### config.mk
export PLATFORM = asap7
export DESIGN_NAME = pipe_ctrl_unit_flat
export DESIGN_NICKNAME = d
export VERILOG_FILES = /design/src/rtl/pipe_ctrl_unit_if.sv /design/src/rtl/pipe_ctrl_unit.sv /design/src/flat_wrapper.sv
export SDC_FILE = /design/constraint.sdc
export NUM_CORES = 1
export LEC_CHECK = 0
export BUFFER_PORTS_ARGS = -buffer_cell BUFx4_ASAP7_75t_R
export CORE_ASPECT_RATIO = 1.75
export CORE_MARGIN = 2
export CORE_UTILIZATION = 44
export CORNER = WC
export DETAILED_ROUTE_END_ITERATION = 8
export PLACE_DENSITY = 0.84
export SLEW_MARGIN = 0
export SYNTH_ARGS = -nofsm -noshare
export SYNTH_HDL_FRONTEND = slang
export SYNTH_SLANG_ARGS = --single-unit
### constraint.sdc
# times in ps, capacitances in fF
create_clock -name i_clk -period 550 [get_ports i_clk]
set_input_delay 0 -clock i_clk [delete_from_list [all_inputs] [get_ports i_clk]]
set_output_delay 0 -clock i_clk [all_outputs]
set_load 10 [all_outputs]
### src/rtl/pipe_ctrl_unit_if.sv
// rtl/pipe_ctrl_unit_if.sv - hazard/redirect signal bundle between datapath and pipeline controller
interface pipe_ctrl_unit_if #(
    parameter int NSTAGE = 5,
    parameter int AW     = 32
);
    logic [NSTAGE-1:0] stall_req;
    logic              exc_valid;
    logic              exc_is_int;
    logic              exc_is_eret;
    logic [AW-1:0]     epc;
    logic              mem_busy;
    logic              br_mispredict;
    logic [AW-1:0]     br_target;
    logic              id_jmp;
    logic [AW-1:0]     jmp_target;
    logic              bp_taken;
    logic [AW-1:0]     bp_target;
    logic              ex_is_load;
    logic [4:0]        ex_rd;
    logic [4:0]        id_rs;
    logic [4:0]        id_rt;

    logic [NSTAGE-1:0] stage_stall;
    logic [NSTAGE-1:0] stage_flush;
    logic              redirect_valid;
    logic [AW-1:0]     redirect_pc;
    logic [2:0]        redirect_src;
    logic              except_handle;
    logic              stall_timeout;

    modport master (
        output stall_req, exc_valid, exc_is_int, exc_is_eret, epc, mem_busy,
               br_mispredict, br_target, id_jmp, jmp_target, bp_taken, bp_target,
               ex_is_load, ex_rd, id_rs, id_rt,
        input  stage_stall, stage_flush, redirect_valid, redirect_pc, redirect_src,
               except_handle, stall_timeout
    );

    modport slave (
        input  stall_req, exc_valid, exc_is_int, exc_is_eret, epc, mem_busy,
               br_mispredict, br_target, id_jmp, jmp_target, bp_taken, bp_target,
               ex_is_load, ex_rd, id_rs, id_rt,
        output stage_stall, stage_flush, redirect_valid, redirect_pc, redirect_src,
               except_handle, stall_timeout
    );
endinterface

### src/rtl/pipe_ctrl_unit.sv
// rtl/pipe_ctrl_unit.sv - pipeline stall/flush, PC redirect, exception FSM and stall watchdog
module pipe_ctrl_unit #(
    parameter int             NSTAGE       = 5,
    parameter int             COMMIT_STAGE = 3,
    parameter int             BR_STAGE     = 3,
    parameter int             LU_BUBBLES   = 1,
    parameter int             DRAIN_MAX    = 16,
    parameter int             WDOG_MAX     = 1024,
    parameter int             AW           = 32,
    parameter logic [AW-1:0]  EXC_VECTOR   = 32'hBFC00380
) (
    input  logic               i_clk,
    input  logic               i_reset,
    pipe_ctrl_unit_if.slave    bus
);

    localparam int LW = (LU_BUBBLES > 0) ? $clog2(LU_BUBBLES + 1) : 1;
    localparam int DW = (DRAIN_MAX > 1) ? $clog2(DRAIN_MAX) : 1;
    localparam int WW = (WDOG_MAX > 0) ? $clog2(WDOG_MAX + 1) : 1;

    function automatic logic [NSTAGE-1:0] range_mask(input int lo, input int hi);
        logic [NSTAGE-1:0] m;
        m = '0;
        for (int i = 0; i < NSTAGE; i++) begin
            if (i >= lo && i <= hi) m[i] = 1'b1;
        end
        return m;
    endfunction

    localparam logic [NSTAGE-1:0] M_ALL        = '1;
    localparam logic [NSTAGE-1:0] M_TAKE_FLUSH = range_mask(1, COMMIT_STAGE);
    localparam logic [NSTAGE-1:0] M_TAKE_STALL = range_mask(COMMIT_STAGE + 1, COMMIT_STAGE + 1);
    localparam logic [NSTAGE-1:0] M_MISP_FLUSH = range_mask(1, BR_STAGE - 1);
    localparam logic [NSTAGE-1:0] M_BUB_STALL  = range_mask(0, 1);
    localparam logic [NSTAGE-1:0] M_BUB_FLUSH  = range_mask(2, 2);
    localparam logic [NSTAGE-1:0] M_DRN_STALL  = range_mask(0, 0);
    localparam logic [NSTAGE-1:0] M_DRN_FLUSH  = range_mask(1, 1);

    localparam logic [2:0] SRC_SEQ  = 3'd0;
    localparam logic [2:0] SRC_EXC  = 3'd1;
    localparam logic [2:0] SRC_ERET = 3'd2;
    localparam logic [2:0] SRC_MISP = 3'd3;
    localparam logic [2:0] SRC_JMP  = 3'd4;
    localparam logic [2:0] SRC_BP   = 3'd5;

    typedef enum logic [1:0] {S_IDLE, S_DRAIN, S_TAKE} state_t;

    state_t            r_state;
    logic [LW-1:0]     r_lu_cnt;
    logic [DW-1:0]     r_drain_cnt;
    logic [WW-1:0]     r_wdog_cnt;
    logic              r_timeout;

    state_t            w_state_nxt;
    logic [LW-1:0]     w_lu_nxt;
    logic [DW-1:0]     w_drain_nxt;
    logic [WW-1:0]     w_wdog_nxt;
    logic              w_wdog_hit;
    logic              w_hazard;
    logic [NSTAGE-1:0] w_req_stall;
    logic [NSTAGE-1:0] w_req_flush;
    logic [NSTAGE-1:0] w_stall;
    logic [NSTAGE-1:0] w_flush;
    logic              w_rv;
    logic [AW-1:0]     w_rpc;
    logic [2:0]        w_rsrc;
    logic              w_exh;

    assign w_hazard = bus.ex_is_load && (bus.ex_rd != 5'd0) &&
                      ((bus.ex_rd == bus.id_rs) || (bus.ex_rd == bus.id_rt));

    // Last set bit wins in the scan, so the mask follows the highest requesting stage.
    always_comb begin
        w_req_stall = '0;
        w_req_flush = '0;
        for (int i = 0; i < NSTAGE; i++) begin
            if (bus.stall_req[i]) begin
                w_req_stall = range_mask(0, i);
                w_req_flush = range_mask(i + 1, i + 1);
            end
        end
    end

    always_comb begin
        w_state_nxt = r_state;
        w_lu_nxt    = r_lu_cnt;
        w_drain_nxt = r_drain_cnt;
        w_stall     = '0;
        w_flush     = '0;
        w_rv        = 1'b0;
        w_rpc       = '0;
        w_rsrc      = SRC_SEQ;
        w_exh       = 1'b0;

        case (r_state)
            S_TAKE: begin
                w_rv        = 1'b1;
                w_exh       = 1'b1;
                w_flush     = M_TAKE_FLUSH;
                w_stall     = M_TAKE_STALL;
                w_lu_nxt    = '0;
                w_state_nxt = S_IDLE;
                if (bus.exc_is_eret) begin
                    w_rpc  = bus.epc;
                    w_rsrc = SRC_ERET;
                end else begin
                    w_rpc  = EXC_VECTOR;
                    w_rsrc = SRC_EXC;
                end
            end
            S_DRAIN: begin
                w_stall  = M_DRN_STALL;
                w_flush  = M_DRN_FLUSH;
                w_lu_nxt = '0;
                if (!bus.exc_valid) begin
                    w_state_nxt = S_IDLE;
                end else if (!bus.mem_busy || r_drain_cnt == DW'(DRAIN_MAX - 1)) begin
                    w_state_nxt = S_TAKE;
                end else begin
                    w_drain_nxt = r_drain_cnt + 1'b1;
                end
            end
            default: begin
                if (|bus.stall_req) begin
                    w_stall  = w_req_stall;
                    w_flush  = w_req_flush;
                    w_lu_nxt = '0;
                end else if (bus.exc_valid) begin
                    w_lu_nxt = '0;
                    // Interrupts wait for the outstanding memory op; the front end keeps bubbling meanwhile.
                    if (bus.exc_is_int && bus.mem_busy) begin
                        w_stall     = M_DRN_STALL;
                        w_flush     = M_DRN_FLUSH;
                        w_drain_nxt = '0;
                        w_state_nxt = S_DRAIN;
                    end else begin
                        w_stall     = M_ALL;
                        w_state_nxt = S_TAKE;
                    end
                end else if (bus.br_mispredict) begin
                    w_rv     = 1'b1;
                    w_rpc    = bus.br_target;
                    w_rsrc   = SRC_MISP;
                    w_flush  = M_MISP_FLUSH;
                    w_lu_nxt = '0;
                end else if (bus.id_jmp) begin
                    w_rv     = 1'b1;
                    w_rpc    = bus.jmp_target;
                    w_rsrc   = SRC_JMP;
                    w_lu_nxt = '0;
                end else if (bus.bp_taken) begin
                    w_rv     = 1'b1;
                    w_rpc    = bus.bp_target;
                    w_rsrc   = SRC_BP;
                    w_lu_nxt = '0;
                end else if (r_lu_cnt != '0) begin
                    w_stall  = M_BUB_STALL;
                    w_flush  = M_BUB_FLUSH;
                    w_lu_nxt = r_lu_cnt - 1'b1;
                end else if (w_hazard) begin
                    // The detecting cycle is itself the first bubble.
                    w_stall  = M_BUB_STALL;
                    w_flush  = M_BUB_FLUSH;
                    w_lu_nxt = LW'(LU_BUBBLES - 1);
                end
            end
        endcase

        if (i_reset) begin
            w_stall = '0;
            w_flush = M_ALL;
            w_rv    = 1'b0;
            w_rpc   = '0;
            w_rsrc  = SRC_SEQ;
            w_exh   = 1'b0;
        end
    end

    always_comb begin
        w_wdog_nxt = '0;
        if (WDOG_MAX != 0 && |w_stall) begin
            w_wdog_nxt = (r_wdog_cnt == WW'(WDOG_MAX)) ? r_wdog_cnt : r_wdog_cnt + 1'b1;
        end
        w_wdog_hit = (WDOG_MAX != 0) && (w_wdog_nxt == WW'(WDOG_MAX));
    end

    always_ff @(posedge i_clk) begin
        if (i_reset) begin
            r_state     <= S_IDLE;
            r_lu_cnt    <= '0;
            r_drain_cnt <= '0;
            r_wdog_cnt  <= '0;
            r_timeout   <= 1'b0;
        end else begin
            r_state     <= w_state_nxt;
            r_lu_cnt    <= w_lu_nxt;
            r_drain_cnt <= w_drain_nxt;
            r_wdog_cnt  <= w_wdog_nxt;
            if (w_wdog_hit) r_timeout <= 1'b1;
        end
    end

    assign bus.stage_stall    = w_stall;
    assign bus.stage_flush    = w_flush;
    assign bus.redirect_valid = w_rv;
    assign bus.redirect_pc    = w_rpc;
    assign bus.redirect_src   = w_rsrc;
    assign bus.except_handle  = w_exh;
    assign bus.stall_timeout  = r_timeout;

endmodule

### src/flat_wrapper.sv
// flat-port wrapper written by rule: the top's interface ports become plain ports
module pipe_ctrl_unit_flat 
#(
    parameter int             NSTAGE       = 5,
    parameter int             COMMIT_STAGE = 3,
    parameter int             BR_STAGE     = 3,
    parameter int             LU_BUBBLES   = 1,
    parameter int             DRAIN_MAX    = 16,
    parameter int             WDOG_MAX     = 1024,
    parameter int             AW           = 32,
    parameter logic [AW-1:0]  EXC_VECTOR   = 32'hBFC00380
)
  (i_clk, i_reset, bus_stall_req, bus_exc_valid, bus_exc_is_int, bus_exc_is_eret, bus_epc, bus_mem_busy, bus_br_mispredict, bus_br_target, bus_id_jmp, bus_jmp_target, bus_bp_taken, bus_bp_target, bus_ex_is_load, bus_ex_rd, bus_id_rs, bus_id_rt, bus_stage_stall, bus_stage_flush, bus_redirect_valid, bus_redirect_pc, bus_redirect_src, bus_except_handle, bus_stall_timeout);
  pipe_ctrl_unit_if #(.NSTAGE(NSTAGE), .AW(AW)) bus_i ();
  input  logic i_clk;
  input  logic i_reset;
  input wire logic [$bits(bus_i.stall_req)-1:0] bus_stall_req;
  input wire logic [$bits(bus_i.exc_valid)-1:0] bus_exc_valid;
  input wire logic [$bits(bus_i.exc_is_int)-1:0] bus_exc_is_int;
  input wire logic [$bits(bus_i.exc_is_eret)-1:0] bus_exc_is_eret;
  input wire logic [$bits(bus_i.epc)-1:0] bus_epc;
  input wire logic [$bits(bus_i.mem_busy)-1:0] bus_mem_busy;
  input wire logic [$bits(bus_i.br_mispredict)-1:0] bus_br_mispredict;
  input wire logic [$bits(bus_i.br_target)-1:0] bus_br_target;
  input wire logic [$bits(bus_i.id_jmp)-1:0] bus_id_jmp;
  input wire logic [$bits(bus_i.jmp_target)-1:0] bus_jmp_target;
  input wire logic [$bits(bus_i.bp_taken)-1:0] bus_bp_taken;
  input wire logic [$bits(bus_i.bp_target)-1:0] bus_bp_target;
  input wire logic [$bits(bus_i.ex_is_load)-1:0] bus_ex_is_load;
  input wire logic [$bits(bus_i.ex_rd)-1:0] bus_ex_rd;
  input wire logic [$bits(bus_i.id_rs)-1:0] bus_id_rs;
  input wire logic [$bits(bus_i.id_rt)-1:0] bus_id_rt;
  output wire logic [$bits(bus_i.stage_stall)-1:0] bus_stage_stall;
  output wire logic [$bits(bus_i.stage_flush)-1:0] bus_stage_flush;
  output wire logic [$bits(bus_i.redirect_valid)-1:0] bus_redirect_valid;
  output wire logic [$bits(bus_i.redirect_pc)-1:0] bus_redirect_pc;
  output wire logic [$bits(bus_i.redirect_src)-1:0] bus_redirect_src;
  output wire logic [$bits(bus_i.except_handle)-1:0] bus_except_handle;
  output wire logic [$bits(bus_i.stall_timeout)-1:0] bus_stall_timeout;
  assign bus_i.stall_req = bus_stall_req;
  assign bus_i.exc_valid = bus_exc_valid;
  assign bus_i.exc_is_int = bus_exc_is_int;
  assign bus_i.exc_is_eret = bus_exc_is_eret;
  assign bus_i.epc = bus_epc;
  assign bus_i.mem_busy = bus_mem_busy;
  assign bus_i.br_mispredict = bus_br_mispredict;
  assign bus_i.br_target = bus_br_target;
  assign bus_i.id_jmp = bus_id_jmp;
  assign bus_i.jmp_target = bus_jmp_target;
  assign bus_i.bp_taken = bus_bp_taken;
  assign bus_i.bp_target = bus_bp_target;
  assign bus_i.ex_is_load = bus_ex_is_load;
  assign bus_i.ex_rd = bus_ex_rd;
  assign bus_i.id_rs = bus_id_rs;
  assign bus_i.id_rt = bus_id_rt;
  assign bus_stage_stall = bus_i.stage_stall;
  assign bus_stage_flush = bus_i.stage_flush;
  assign bus_redirect_valid = bus_i.redirect_valid;
  assign bus_redirect_pc = bus_i.redirect_pc;
  assign bus_redirect_src = bus_i.redirect_src;
  assign bus_except_handle = bus_i.except_handle;
  assign bus_stall_timeout = bus_i.stall_timeout;
  pipe_ctrl_unit #(.NSTAGE(NSTAGE), .COMMIT_STAGE(COMMIT_STAGE), .BR_STAGE(BR_STAGE), .LU_BUBBLES(LU_BUBBLES), .DRAIN_MAX(DRAIN_MAX), .WDOG_MAX(WDOG_MAX), .AW(AW), .EXC_VECTOR(EXC_VECTOR)) u_core (.i_clk(i_clk), .i_reset(i_reset), .bus(bus_i));
endmodule
[Word-level counts from Yosys, hierarchy flattened]
Index checks and enable logic that the tools add are counted.
Word-level totals
  bits in registers: 19
  word-level logic and storage cells: 106
  output and inout port bits: 48
Operators by class
  reduce and logical (&&, ||, !) cells: 15
  mux-type cells: 69
  bitwise gates (word level): 2
  equal/unequal tests: 12
  add/subtract/negate cells: 3
Operators with widths (number)
  32-bit two-way mux: 7
  5-bit two-way mux: 23
  32-bit case mux with 2 select lines: 1
  11-bit equality test (second input constant): 2
  11-bit two-way mux: 2
  3-bit two-way mux: 7
  4-bit two-way mux: 5
  5-bit case mux with 2 select lines: 2
  2-bit two-way mux: 9
  13-bit OR reduction: 1
  11-bit by 1-bit adder with 11-bit output (second input constant): 1
  5-bit equality test: 2
  5-bit OR reduction: 2
  1-bit two-way mux: 9
  4-bit case mux with 2 select lines: 1
  2-bit != test (second input constant): 3
  3-bit case mux with 2 select lines: 1
  6-bit AND reduction: 1
  5-bit nonzero test: 1
  4-bit by 1-bit adder with 4-bit output (second input constant): 1
  4-bit equality test (second input constant): 1
  2-bit case mux with 2 select lines: 1
  2-bit nonzero test: 2
  1-bit logical AND: 3
  11 further kinds: 13

[Depth between registers and ports, before layout]
Gate-level depths: netlist of the first run.
  depth in word-level cells: 15
  depth in mapped cells: 7

[Worst setup path before layout of the first run]
OpenSTA, ideal clock, no wires.
  path type: register to register
  from: register u_core.r_wdog_cnt[0]
  to: register u_core.r_timeout (netlist: u_core.bus.stall_timeout)
  arrival time: 427.8 ps
  stages on the path, launching flop included: 8
  period minus slack after synthesis: 455.1 ps
  setup slack: 94.9 ps
  cells stage by stage: DFFHQNx1 > OR5x1 > BUFx3 > OR5x1 > OR3x1 > NAND2x1 > AO32x1 > BUFx3
Between the ends
  word-level cells in the longest chain between the ends: 4
  elaborated cells between the ends (all ways): 5
RTL lines
  start: declaration: RTL line pipe_ctrl_unit.sv:51  | logic [WW-1:0] r_wdog_cnt;
  start signal: assignment: RTL line pipe_ctrl_unit.sv:198  | r_wdog_cnt <= w_wdog_nxt;
  11-bit by 1-bit adder with 11-bit output or 11-bit equality test (tied branches): RTL line pipe_ctrl_unit.sv:182  | w_wdog_nxt = (r_wdog_cnt == WW'(WDOG_MAX)) ? r_wdog_cnt : r_wdog_cnt + 1'b1;
  11-bit two-way mux *: RTL line pipe_ctrl_unit.sv:182
  11-bit two-way mux *: RTL line pipe_ctrl_unit.sv:181  | if (WDOG_MAX != 0 && |w_stall) begin
  11-bit equality test *: RTL line pipe_ctrl_unit.sv:184  | w_wdog_hit = (WDOG_MAX != 0) && (w_wdog_nxt == WW'(WDOG_MAX));
  end signal: assignment: RTL line pipe_ctrl_unit.sv:193  | r_timeout <= 1'b0;
  end signal: assignment: RTL line pipe_ctrl_unit.sv:199  | if (w_wdog_hit) r_timeout <= 1'b1;
  end: declaration: RTL line pipe_ctrl_unit.sv:52  | logic r_timeout;
Mark *: on every way between the ends. The rest lies on a longest branch, timed or not.
A chain may end at the register's enable or synchronous reset.

[Worst setup path in the final report of the first run]
  from: register u_core.r_state[0]
  to: output port bus_redirect_src[2]
Between the ends
  word-level cells in the longest chain between the ends: 3
  elaborated cells between the ends (all ways): 4
RTL lines
  start: declaration: RTL line pipe_ctrl_unit.sv:48  | state_t r_state;
  start signal: assignment: RTL line pipe_ctrl_unit.sv:195  | r_state <= w_state_nxt;
  2-bit by 1-bit equality test with 1-bit output or 2-bit equality test (tied branches): RTL line pipe_ctrl_unit.sv:95  | case (r_state)
  3-bit case mux with 2 select lines *: RTL line pipe_ctrl_unit.sv:95
  3-bit two-way mux *: RTL line pipe_ctrl_unit.sv:169  | if (i_reset) begin
  end: declaration: RTL line flat_wrapper.sv:37  | output wire logic [$bits(bus_i.redirect_src)-1:0] bus_redirect_src;
Marks and branches as above.

==> results of run 1 <==
==> layout by cell type (no fill, tap or decap), types with 11 or more instances in the layout <==
cell | netlist | final
XNOR2x2 | 11 | 11
AO32x1 | 22 | 22
BUFx4 | 0 | 208
DFFHQNx1 | 19 | 18
AND2x2 | 30 | 30
OA21x2 | 30 | 30
AND3x1 | 14 | 14
AO21x1 | 23 | 23
NAND2x1 | 12 | 12
INVx1 | 23 | 23
OR2x2 | 26 | 26
AO221x1 | 33 | 33
==> timing repair <==
action	4_1_cts	5_1_grt
endpoints found under the setup margin	0	2
hold buffers	2	0
resized for setup	0	1
endpoints found under the hold margin	2	0
==> through the flow <==
step                std cells  hold WS (ps)
floorplan                 329         -5.12
global placement          595          38.9
detailed placement        595          39.4
CTS                       601          2.19
global route              601          5.86
finish                    601          4.31
==> cells by family (layout without fill, tap and decap cells) <==
| kind of cell | Yosys count | in the layout | share of synthesized area, % |
|---|---|---|---|
| flops | 19 | 19 | 15.2 |
| compound gates | 124 | 124 | 40.0 |
| xor+xnor | 14 | 14 | 6.20 |
| buf+inv | 54 | 238 | 9.08 |
| simple gates | 117 | 117 | 29.4 |
| other cells | 1 | 1 | 0.120 |
==> critical path: cells and delay by family, from the launching register on <==
family | cells | cell delay, ps
compound gates | 3 | 250
flops | 1 | 85
buf+inv | 2 | 103
==> cell type report <==
type	instances	area share, %
Tie cell	1	0.0746
Tap cell	88	4.38
Multi-Input combinational cell	255	47.0
Inverter	23	1.72
Timing Repair Buffer	211	36.5
Sequential cell	19	9.48
Clock buffer	4	0.871
==> how the worst max path moves through the flow <==
stage / to / slack [ps] / cells after the start
floorplan: u_core.bus.stall_timeout / 95 / 7
global placement: bus_redirect_src[2] / 98 / 4
detailed placement: bus_redirect_src[2] / 87 / 4
CTS: bus_redirect_src[2] / 2 / 4
global route: bus_redirect_src[2] / 12 / 5
finish: bus_redirect_src[2] / 34 / 5
==> routing by layer <==
layer / track usage, % / share of wire, % / up-vias
M1: - / - / 1603
M2: 18.3 / 29 / 2134
M3: 20.6 / 45 / 415
M4: 6.95 / 17 / 112
M5: 4.92 / 8.5 / 0
M6: 0 / 0 / 0
M7: 0 / 0 / -
==> state kept, by name (all words and copies together) (netlist names) <==
register	count
u_core.bus.stall_timeout	1
u_core.r_drain_cnt	4
u_core.r_lu_cnt	1
u_core.r_state	2
u_core.r_wdog_cnt	11
==> power groups by stage <==
| stage | combinational, uW | clock [uW] | sequential (uW) |
|---|---|---|---|
| floorplan | 37.1 | 0 | 34.9 |
| global placement | 67.8 | 0 | 35.2 |
| finish | 68.5 | 23.2 | 34.1 |
| detailed placement | 68.3 | 0 | 35.3 |
| CTS | 68.7 | 23.2 | 34.0 |
| global route | 70.7 | 24.3 | 34.1 |
==> run metrics, run 1 <==
M4 Wirelength 268 um; Mapped Nets 487; Worst Setup Path Type register to output pin; Setup Buffers After CTS 0; most frequent CP cell OA211x2; DIE WIDTH between 10 and 15 um; most frequent cell after synthesis AO221x1; CP startpoint kind register; clk sinks 19; Area after DPL 57.9 sq um; top post-synthesis cells by area DFFHQNx1 (15%), AO221x1 (13%), OA21x2 (8.4%), AND2x2 (7.2%), AO32x1 (7.0%); Critical Path Start u_core.r_state[0]; fin crit share between 90% and 100%; slowest CP cell OA211x2; worst r2r dst u_core.bus.stall_timeout; reg2reg setup slack 103 ps; Net Switching 39.4 uW; total track usage between 10% and 20%; top-area cell type share of the netlist area 15.2%; YS warnings 1; #FFs+latches synth 19; power density cells 2150 mW/mm^2; crit-path cells INVx1 > AOI211x1 > OA211x2 > OA211x2 > BUFx4; CP required 550 ps; fmax 1940 MHz; Setup TNS 0 ps; Iter 0 DRT Violations 134; final WL 1.58 mm; cell taking the most area after synthesis DFFHQNx1; Peak VDD IR 0.000852 V; Num CTS Buffers 3; fin. max-slew vios 0; outcome finished clean; clk_skew 4.77 ps; worst r2r path cells 5; post-layout min period 516 ps; nets 672; DP Wirelength 1.34 mm; Gate power share a little over half; reg2reg start u_core.r_wdog_cnt[0]; Hold Fails Final Rpt 0; Mapped Avg Cell Area 0.111 sq um; Pint 85.5 uW; Flop pwr share between 20% and 30%; Max Root-Sink Buffers 2; library cells used by synthesis 30; Hold Path Depth 4; dominant synthesized flop cell DFFHQNx1; # diodes 0; switching share of power 31.3%; Clk Latency, worst-skew pair 74 ps; Crit path largest cell delay 113 ps; Die Area 175 sq um; DR vias/cell 7.09; htree depth 1; Clk pwr share 18.4%; FF+latch area 5.55 sq um; number of global-route vias before repair 3939; Vias 4264; worst hold endpoint u_core.r_state[0]; Starting Density 45.1%; final core occ 72.5%; Rows between 40 and 50; root buffer cell BUFx4; synthesized area 36.5 sq um; Post-synth ARST share 0%; RSZ-0062 raised after global routing false; Slew headroom 43.0%; Core Area 80.8 sq um; Die Y between 15 and 20 um; multi-input combinational cell area roughly 28 sq um; routed wl M3 just over 700 um; grt total ovfl 0; Wirelength per Cell 2.63 um; CTS tree built; Setup-failing EPs final 0; synth cell count leaders AO221x1 (33), AND2x2 (30), OA21x2 (30); Max Cap Viol 0; fin worst setup slack 33.9 ps; synthesis-to-finish area growth 60.8%; drc violations 0; Crit. End Element output pin; Overall Power between 100 and 150 uW; P_leak 0.884 uW; CP max FO 16; Routed M2 length 465 um; Worst EP arrival 516 ps; post-route cell area 58.6 sq um; port bufs 205; worst slew pin tran 182 ps; Worst Hold Class primary input to register; Routed Antenna Nets 0; I/O pin cnt just over 200; sequential share of the synthesized area 15.2%; first-pass GRT wire length 2.32 mm; share of layout cells above drive strength 1 62.4%; min-delay src i_reset; Worst-path clk slew 33 ps; dpl ws approximately 87 ps; GP Congestion slightly below 0.6; DRT Pass-1 Iters 4; pin count of the biggest net entering global routing 38; Synth Instances 329; fillcell total 493
Power figures use the tool's default switching activity.
==> run 2, diff against run 1 <==
--- a/config.mk
+++ b/config.mk
@@ -8,10 +8,10 @@
 export BUFFER_PORTS_ARGS = -buffer_cell BUFx4_ASAP7_75t_R
 export CORE_ASPECT_RATIO = 1.75
 export CORE_MARGIN = 2
-export CORE_UTILIZATION = 44
+export CORE_UTILIZATION = 40
 export CORNER = WC
 export DETAILED_ROUTE_END_ITERATION = 8
-export PLACE_DENSITY = 0.84
+export PLACE_DENSITY = 0.8
 export SLEW_MARGIN = 0
 export SYNTH_ARGS = -nofsm -noshare
 export SYNTH_HDL_FRONTEND = slang
==> constraint.sdc (replaced) <==
# times in ps, capacitances in fF
create_clock -name i_clk -period 470 [get_ports i_clk]
set_input_delay 0 -clock i_clk [delete_from_list [all_inputs] [get_ports i_clk]]
set_output_delay 0 -clock i_clk [all_outputs]
set_load 10 [all_outputs]
==> run metrics, run 2 (same netlist as run 1, synthesis figures left out) <==
Net Switching 46.5 uW (was 39.4 uW); outcome finished clean (unchanged); Pint 95.4 uW (was 85.5 uW); GR Layer Usage M4 4.66% (was 6.95%); Die Y 16.6 um (was 16.0 um); Clk pwr share 15.3% (was 18.4%); Gate power share 57.1% (was 54.5%); fmax 2170 MHz; Clk Latency, worst-skew pair 73 ps (was 74 ps); Num CTS Buffers 3 (unchanged); I/O pin cnt 206 (unchanged); RSZ-0062 raised after global routing true (was false); Overall Power 143 uW (was 126 uW); Peak VDD IR 0.000937 V (was 0.000852 V); Flop pwr share 27.6% (was 27.1%); clk_skew 3.69 ps (was 4.77 ps); Vias 4406 (was 4264); Iter 0 DRT Violations 127 (was 134); min-delay src i_reset (unchanged); share of layout cells above drive strength 1 63.9% (was 62.4%); total track usage 9.47% (was 10.4%); power density cells 2370 mW/mm^2 (was 2150 mW/mm^2); fin worst setup slack 9.02 ps (was 33.9 ps); synthesis-to-finish area growth 65.5% (was 60.8%); nets 693 (was 672); Setup-failing EPs final 0 (unchanged); grt peak-use layer M3 (unchanged); commonest non-fill, non-tap cell in the layout BUFx4 (unchanged); Max Root-Sink Buffers 2 (unchanged); Worst Hold Class primary input to register (unchanged); clk sinks 19 (unchanged); DP Wirelength 1.29 mm (was 1.34 mm); Worst EP arrival 461 ps (was 516 ps); DIE WIDTH 11.2 um (was 10.9 um); Routed Antenna Nets 0 (unchanged); most frequent cells in the layout BUFx4 (208), AO221x1 (33), OA21x2 (33) (was BUFx4 (208), AO221x1 (33), AND2x2 (30), OA21x2 (30), OR2x2 (26)); Starting Density 41.2% (was 45.1%); Rows 46 (was 44); port bufs 205 (unchanged); CTS tree built (unchanged); number of global-route vias before repair 4173 (was 3939); DRT Pass-1 Iters 4 (unchanged); Largest Register u_core.r_wdog_cnt (unchanged); fin. max-slew vios 0 (unchanged); first-pass GRT wire length 2.25 mm (was 2.32 mm); CP startpoint kind register (unchanged); # diodes 0 (unchanged); CP required 470 ps (was 550 ps); DR vias/cell 7.04 (was 7.09); Core Area 88.5 sq um (was 80.8 sq um); Worst-path clk slew 32 ps (was 33 ps); Die Area 187 sq um (was 175 sq um); grt M3 use 18.7% (was 20.6%); CP max FO 21 (was 16); Max Cap Viol 0 (unchanged); Hold Fails Final Rpt 0 (unchanged); reg2reg start u_core.r_state[0] (was u_core.r_wdog_cnt[0]); GP Congestion 0.577 (was 0.587); Worst Setup Path Type register to output pin (unchanged); root buffer cell BUFx4 (unchanged); htree depth 1 (unchanged); fin crit share between 90 and 100%; Crit. End Element output pin (unchanged); post-layout min period 461 ps; pin count of the biggest net entering global routing 38 (unchanged); dpl ws 43.0 ps (was 87.2 ps); Wirelength per Cell 2.54 um (was 2.63 um); drc violations 0 (unchanged); grt total ovfl 0 (unchanged); final WL 1.59 mm (was 1.58 mm); M2 usage 17.0% (was 18.3%); worst slew pin tran 178 ps (was 182 ps); P_leak 0.929 uW (was 0.884 uW); switching share of power 32.5% (was 31.3%); top flop regs u_core.r_wdog_cnt x11, u_core.r_drain_cnt x4, u_core.r_state x2 (unchanged); Critical Path Start u_core.r_state[1] (was u_core.r_state[0]); Slew headroom 44.2% (was 43.0%); Largest register FFs 11 (unchanged)
==> run 2: cell types whose count changed in the layout (fill, tap and decap cells not counted), moves of 2 or more <==
cell,previous run,this run
BUFx2,6,19
BUFx3,0,4
INVx2,0,2
OA21x2,30,33
==> run 2: repair_timing <==
item	in CTS	in global routing
setup buffers	8	4
endpoints found under the setup margin	37	33
gates cloned	1	3
hold buffers	2	0
pin swaps	1	0
gates resized for setup	2	1
endpoints found under the hold margin	2	0
==> run 2: metal layers <==
metal / routed length (um) / vias to the layer above / share of wire (%)
M1: - / 1651 / -
M2: 462 / 2183 / 29
M3: 717 / 423 / 45
M4: 235 / 145 / 15
M5: 175 / 2 / 11
M6: 0 / 2 / 0
M7: 1 / - / 0.063
==> run 2: path summary, 6_finish.rpt <==
path	to	slack [ps]	cells past startpoint
hold / removal	u_core.r_state[0]	4	4
hold reg to reg	u_core.bus.stall_timeout	98	2
setup reg to reg	u_core.r_drain_cnt[1]	42	6
setup / recovery	bus_redirect_pc[4]	9	6
==> run 2: cell type report <==
type,instances,area [sq um]
clock buffer,4,0.379
sequential,19,5.54
inverter,23,1.04
tap,92,2.68
multi-input combinational,258,27.9
timing repair buffer,228,22.7
timing repair inverter,1,0.0437
fill,493,28.2
tie,1,0.0437
==> run 2: metrics by stage <==
stage          TNS (ps)  area (sq um)  utilization [%]  std cells  hold slack [ps]
2_1_floorplan         0          36.5                -        329            -5.12
3_3_place_gp          0          58.4             66.0        604             39.2
3_5_place_dp          0          58.4             66.0        604             39.4
4_1_cts               0          59.8             67.5        619             3.17
5_1_grt           -64.1          60.3             68.1        626             8.79
6_report              0          60.3             68.1        626             4.06
==> run 2: worst max-delay path: stages, from the launching register on <==
cell and delay (ps):
DFFHQNx1 104, INVx1 46, AND3x1 46, BUFx3 53, AO32x1 52, AND2x2 30, BUFx4 51
==> run 2: power by group through the flow <==
stage	clock network [uW]	logic, uW	registers (uW)
global route	23.0	84.2	39.4
global placement	0	79.9	40.9
detailed placement	0	80.4	40.9
finish	21.9	81.6	39.4
CTS	22.0	81.5	39.4
floorplan	0	43.3	40.8
==> run 3, diff against run 2 <==
--- a/config.mk
+++ b/config.mk
@@ -8,10 +8,11 @@
 export BUFFER_PORTS_ARGS = -buffer_cell BUFx4_ASAP7_75t_R
 export CORE_ASPECT_RATIO = 1.75
 export CORE_MARGIN = 2
-export CORE_UTILIZATION = 40
+export CORE_UTILIZATION = 47
 export CORNER = WC
 export DETAILED_ROUTE_END_ITERATION = 8
-export PLACE_DENSITY = 0.8
+export HOLD_SLACK_MARGIN = 8.0
+export PLACE_DENSITY = 0.88
 export SLEW_MARGIN = 0
 export SYNTH_ARGS = -nofsm -noshare
 export SYNTH_HDL_FRONTEND = slang
==> constraint.sdc (replaced) <==
# times in ps, capacitances in fF
create_clock -name i_clk -period 599 [get_ports i_clk]
set_input_delay 149.75 -clock i_clk [delete_from_list [all_inputs] [get_ports i_clk]]
set_output_delay 149.75 -clock i_clk [all_outputs]
set_load 10 [all_outputs]
==> run metrics, run 3 (same netlist as run 1, synthesis figures left out) <==
CP startpoint kind primary input (was register); crit-path cells BUFx12f > OR4x1 > AOI211x1 > BUFx3 > OA21x2 > AO32x1 > AND2x4 > BUFx12f (was INVx1 > AND3x1 > BUFx3 > AO32x1 > AND2x2 > BUFx4); clk sinks 19 (unchanged); root buffer cell BUFx4 (unchanged); Largest register FFs 11 (unchanged); Num CTS Buffers 3 (unchanged); Largest Register u_core.r_wdog_cnt (unchanged); Routed Antenna Nets 0 (unchanged); routed wl M3 864 um (was 717 um); violated checks negative setup slack; RSZ-0062 raised after global routing true (unchanged); fin crit share 106%; DRT Pass-1 Iters 4 (unchanged); Core Area 74.7 sq um (was 88.5 sq um); Crit. End Element output pin (unchanged); Setup TNS -950 ps (was 0 ps); CTS tree built (unchanged); Die Area 167 sq um (was 187 sq um); Wirelength per Cell 2.95 um (was 2.54 um); clk_skew 3.81 ps (was 3.69 ps); power density cells 1840 mW/mm^2 (was 2370 mW/mm^2); Worst EP arrival 487 ps (was 461 ps); Die Y 15.7 um (was 16.6 um); most frequent cells in the layout BUFx4 (164), OA21x2 (33), AO221x1 (32) (was BUFx4 (208), AO221x1 (33), OA21x2 (33)); CP max FO 5 (was 21); fin. max-slew vios 0 (unchanged); final WL 1.87 mm (was 1.59 mm); Stages on worst setup path 8 (was 6); slowest CP cell OR4x1 (was DFFHQNx1); fin worst setup slack -37.9 ps (was 9.02 ps); Max Root-Sink Buffers 2 (unchanged); Worst Hold Class register to register (was primary input to register); Vias 4652 (was 4406); most frequent CP cell BUFx12f; post-layout min period 637 ps; Slew headroom 57.1% (was 44.2%); nets 707 (was 693); Clk Latency, worst-skew pair 74 ps (was 73 ps); delay-heaviest family, CP compound AO/OA/AOI/OAI gates (was buffers and inverters); final core occ 90.3% (was 68.1%); P_leak 1.24 uW (was 0.929 uW); worst r2r path cells 5 (was 6); I/O pin cnt 206 (unchanged); GP Congestion 0.644 (was 0.577); Max Cap Viol 0 (unchanged); number of global-route vias before repair 4278 (was 4173); DP Wirelength 1.41 mm (was 1.29 mm); number of hold buffers added after CTS 0 (was 2); outcome complete, but fails checks (was finished clean); Routed M2 length 512 um (was 462 um); Crit path largest cell delay 67 ps (was 104 ps); worst slew pin tran 137 ps (was 178 ps); DIE WIDTH 10.7 um (was 11.2 um); worst hold margin 98.0 ps (was 4.06 ps); Starting Density 48.8% (was 41.2%); Hold Path Depth 2 (was 4); Worst-path clk slew 33 ps (was 32 ps); fmax 1570 MHz; total track usage 12.4% (was 9.47%); Iter 0 DRT Violations 144 (was 127); commonest non-fill, non-tap cell in the layout BUFx4 (unchanged); Worst Path Buf+Inv 3 (unchanged); # diodes 0 (unchanged); Setup-failing EPs final 36 (was 0); first-pass GRT wire length 2.55 mm (was 2.25 mm); top flop regs u_core.r_wdog_cnt x11, u_core.r_drain_cnt x4, u_core.r_state x2 (unchanged); M4 Wirelength 320 um (was 235 um); Worst Setup Path Type primary input to output pin (was register to output pin); CP required 449 ps (was 470 ps); synthesis-to-finish area growth 85.2% (was 65.5%); port bufs 205 (unchanged); drc violations 0 (unchanged); Hold Fails Final Rpt 0 (unchanged); Rows 42 (was 46); Peak VDD IR 0.000927 V (was 0.000937 V); DR vias/cell 7.36 (was 7.04); share of layout cells above drive strength 1 67.3% (was 63.9%); grt total ovfl 0 (unchanged); pin count of the biggest net entering global routing 35 (was 38); htree depth 1 (unchanged)
==> run 3: cell types whose count changed in the layout (fill, tap and decap cells not counted), sizes merged <==
cell  change
BUF      +15
INV       -1
==> run 3: tightest hold or removal path: cells and delay by family, from the launching register on <==
family                 cells  cell delay, ps
buffers and inverters      1              16
flip-flops                 1              74
AO/OA/AOI/OAI              1              31
==> run 3: what timing repair did <==
item	4_1_cts	5_1_grt
gates cloned	3	0
endpoints found under the setup margin	40	39
hold endpoints to repair	0	0
gates resized for setup	97	13
setup buffers	3	2
pin swaps	18	10
==> run 3: power by group <==
part / switching, uW / internal, uW / leakage (uW) / total [uW]
Combinational: 29.6 / 40.8 / 1.19 / 71.6
Sequential: 0.754 / 30.3 / 0.0496 / 31.1
Clock: 9.02 / 12.5 / 0.00919 / 21.6
==> run 3: through the flow <==
step	power [uW]	setup WS (ps)	std cells	area [sq um]
6_report	124	-37.9	632	67.5
5_1_grt	127	-44.2	632	67.5
4_1_cts	123	-26.2	630	66.3
3_5_place_dp	98.7	-72.9	620	61.8
3_3_place_gp	98.2	-68.8	620	61.8
2_1_floorplan	67.3	-23.2	329	38.0
==> run 3: path summary, 6_finish.rpt <==
check                           startpoint                  endpoint  slack, ps
setup / recovery          bus_stall_req[1]       bus_redirect_pc[19]        -38
hold / removal    u_core.bus.stall_timeout  u_core.bus.stall_timeout         98
setup reg to reg      u_core.r_wdog_cnt[0]  u_core.bus.stall_timeout        142
hold reg to reg   u_core.bus.stall_timeout  u_core.bus.stall_timeout         98
==> run 3: layout make-up <==
type / instances / area [sq um]
tie: 1 / 0.0437
multi-input combinational: 258 / 29.4
inverter: 23 / 1.05
clock buffer: 4 / 0.510
tap: 84 / 2.45
timing repair buffer: 243 / 28.5
sequential: 19 / 5.55
fill: 259 / 7.22
==> run 3: metal layers <==
metal / track usage [%] / share of wire, %
M2: 21.1 / 27
M4: 7.94 / 17
M3: 25.5 / 46
M6: 0 / 0
M5: 5.93 / 9.0
M7: 0 / 0
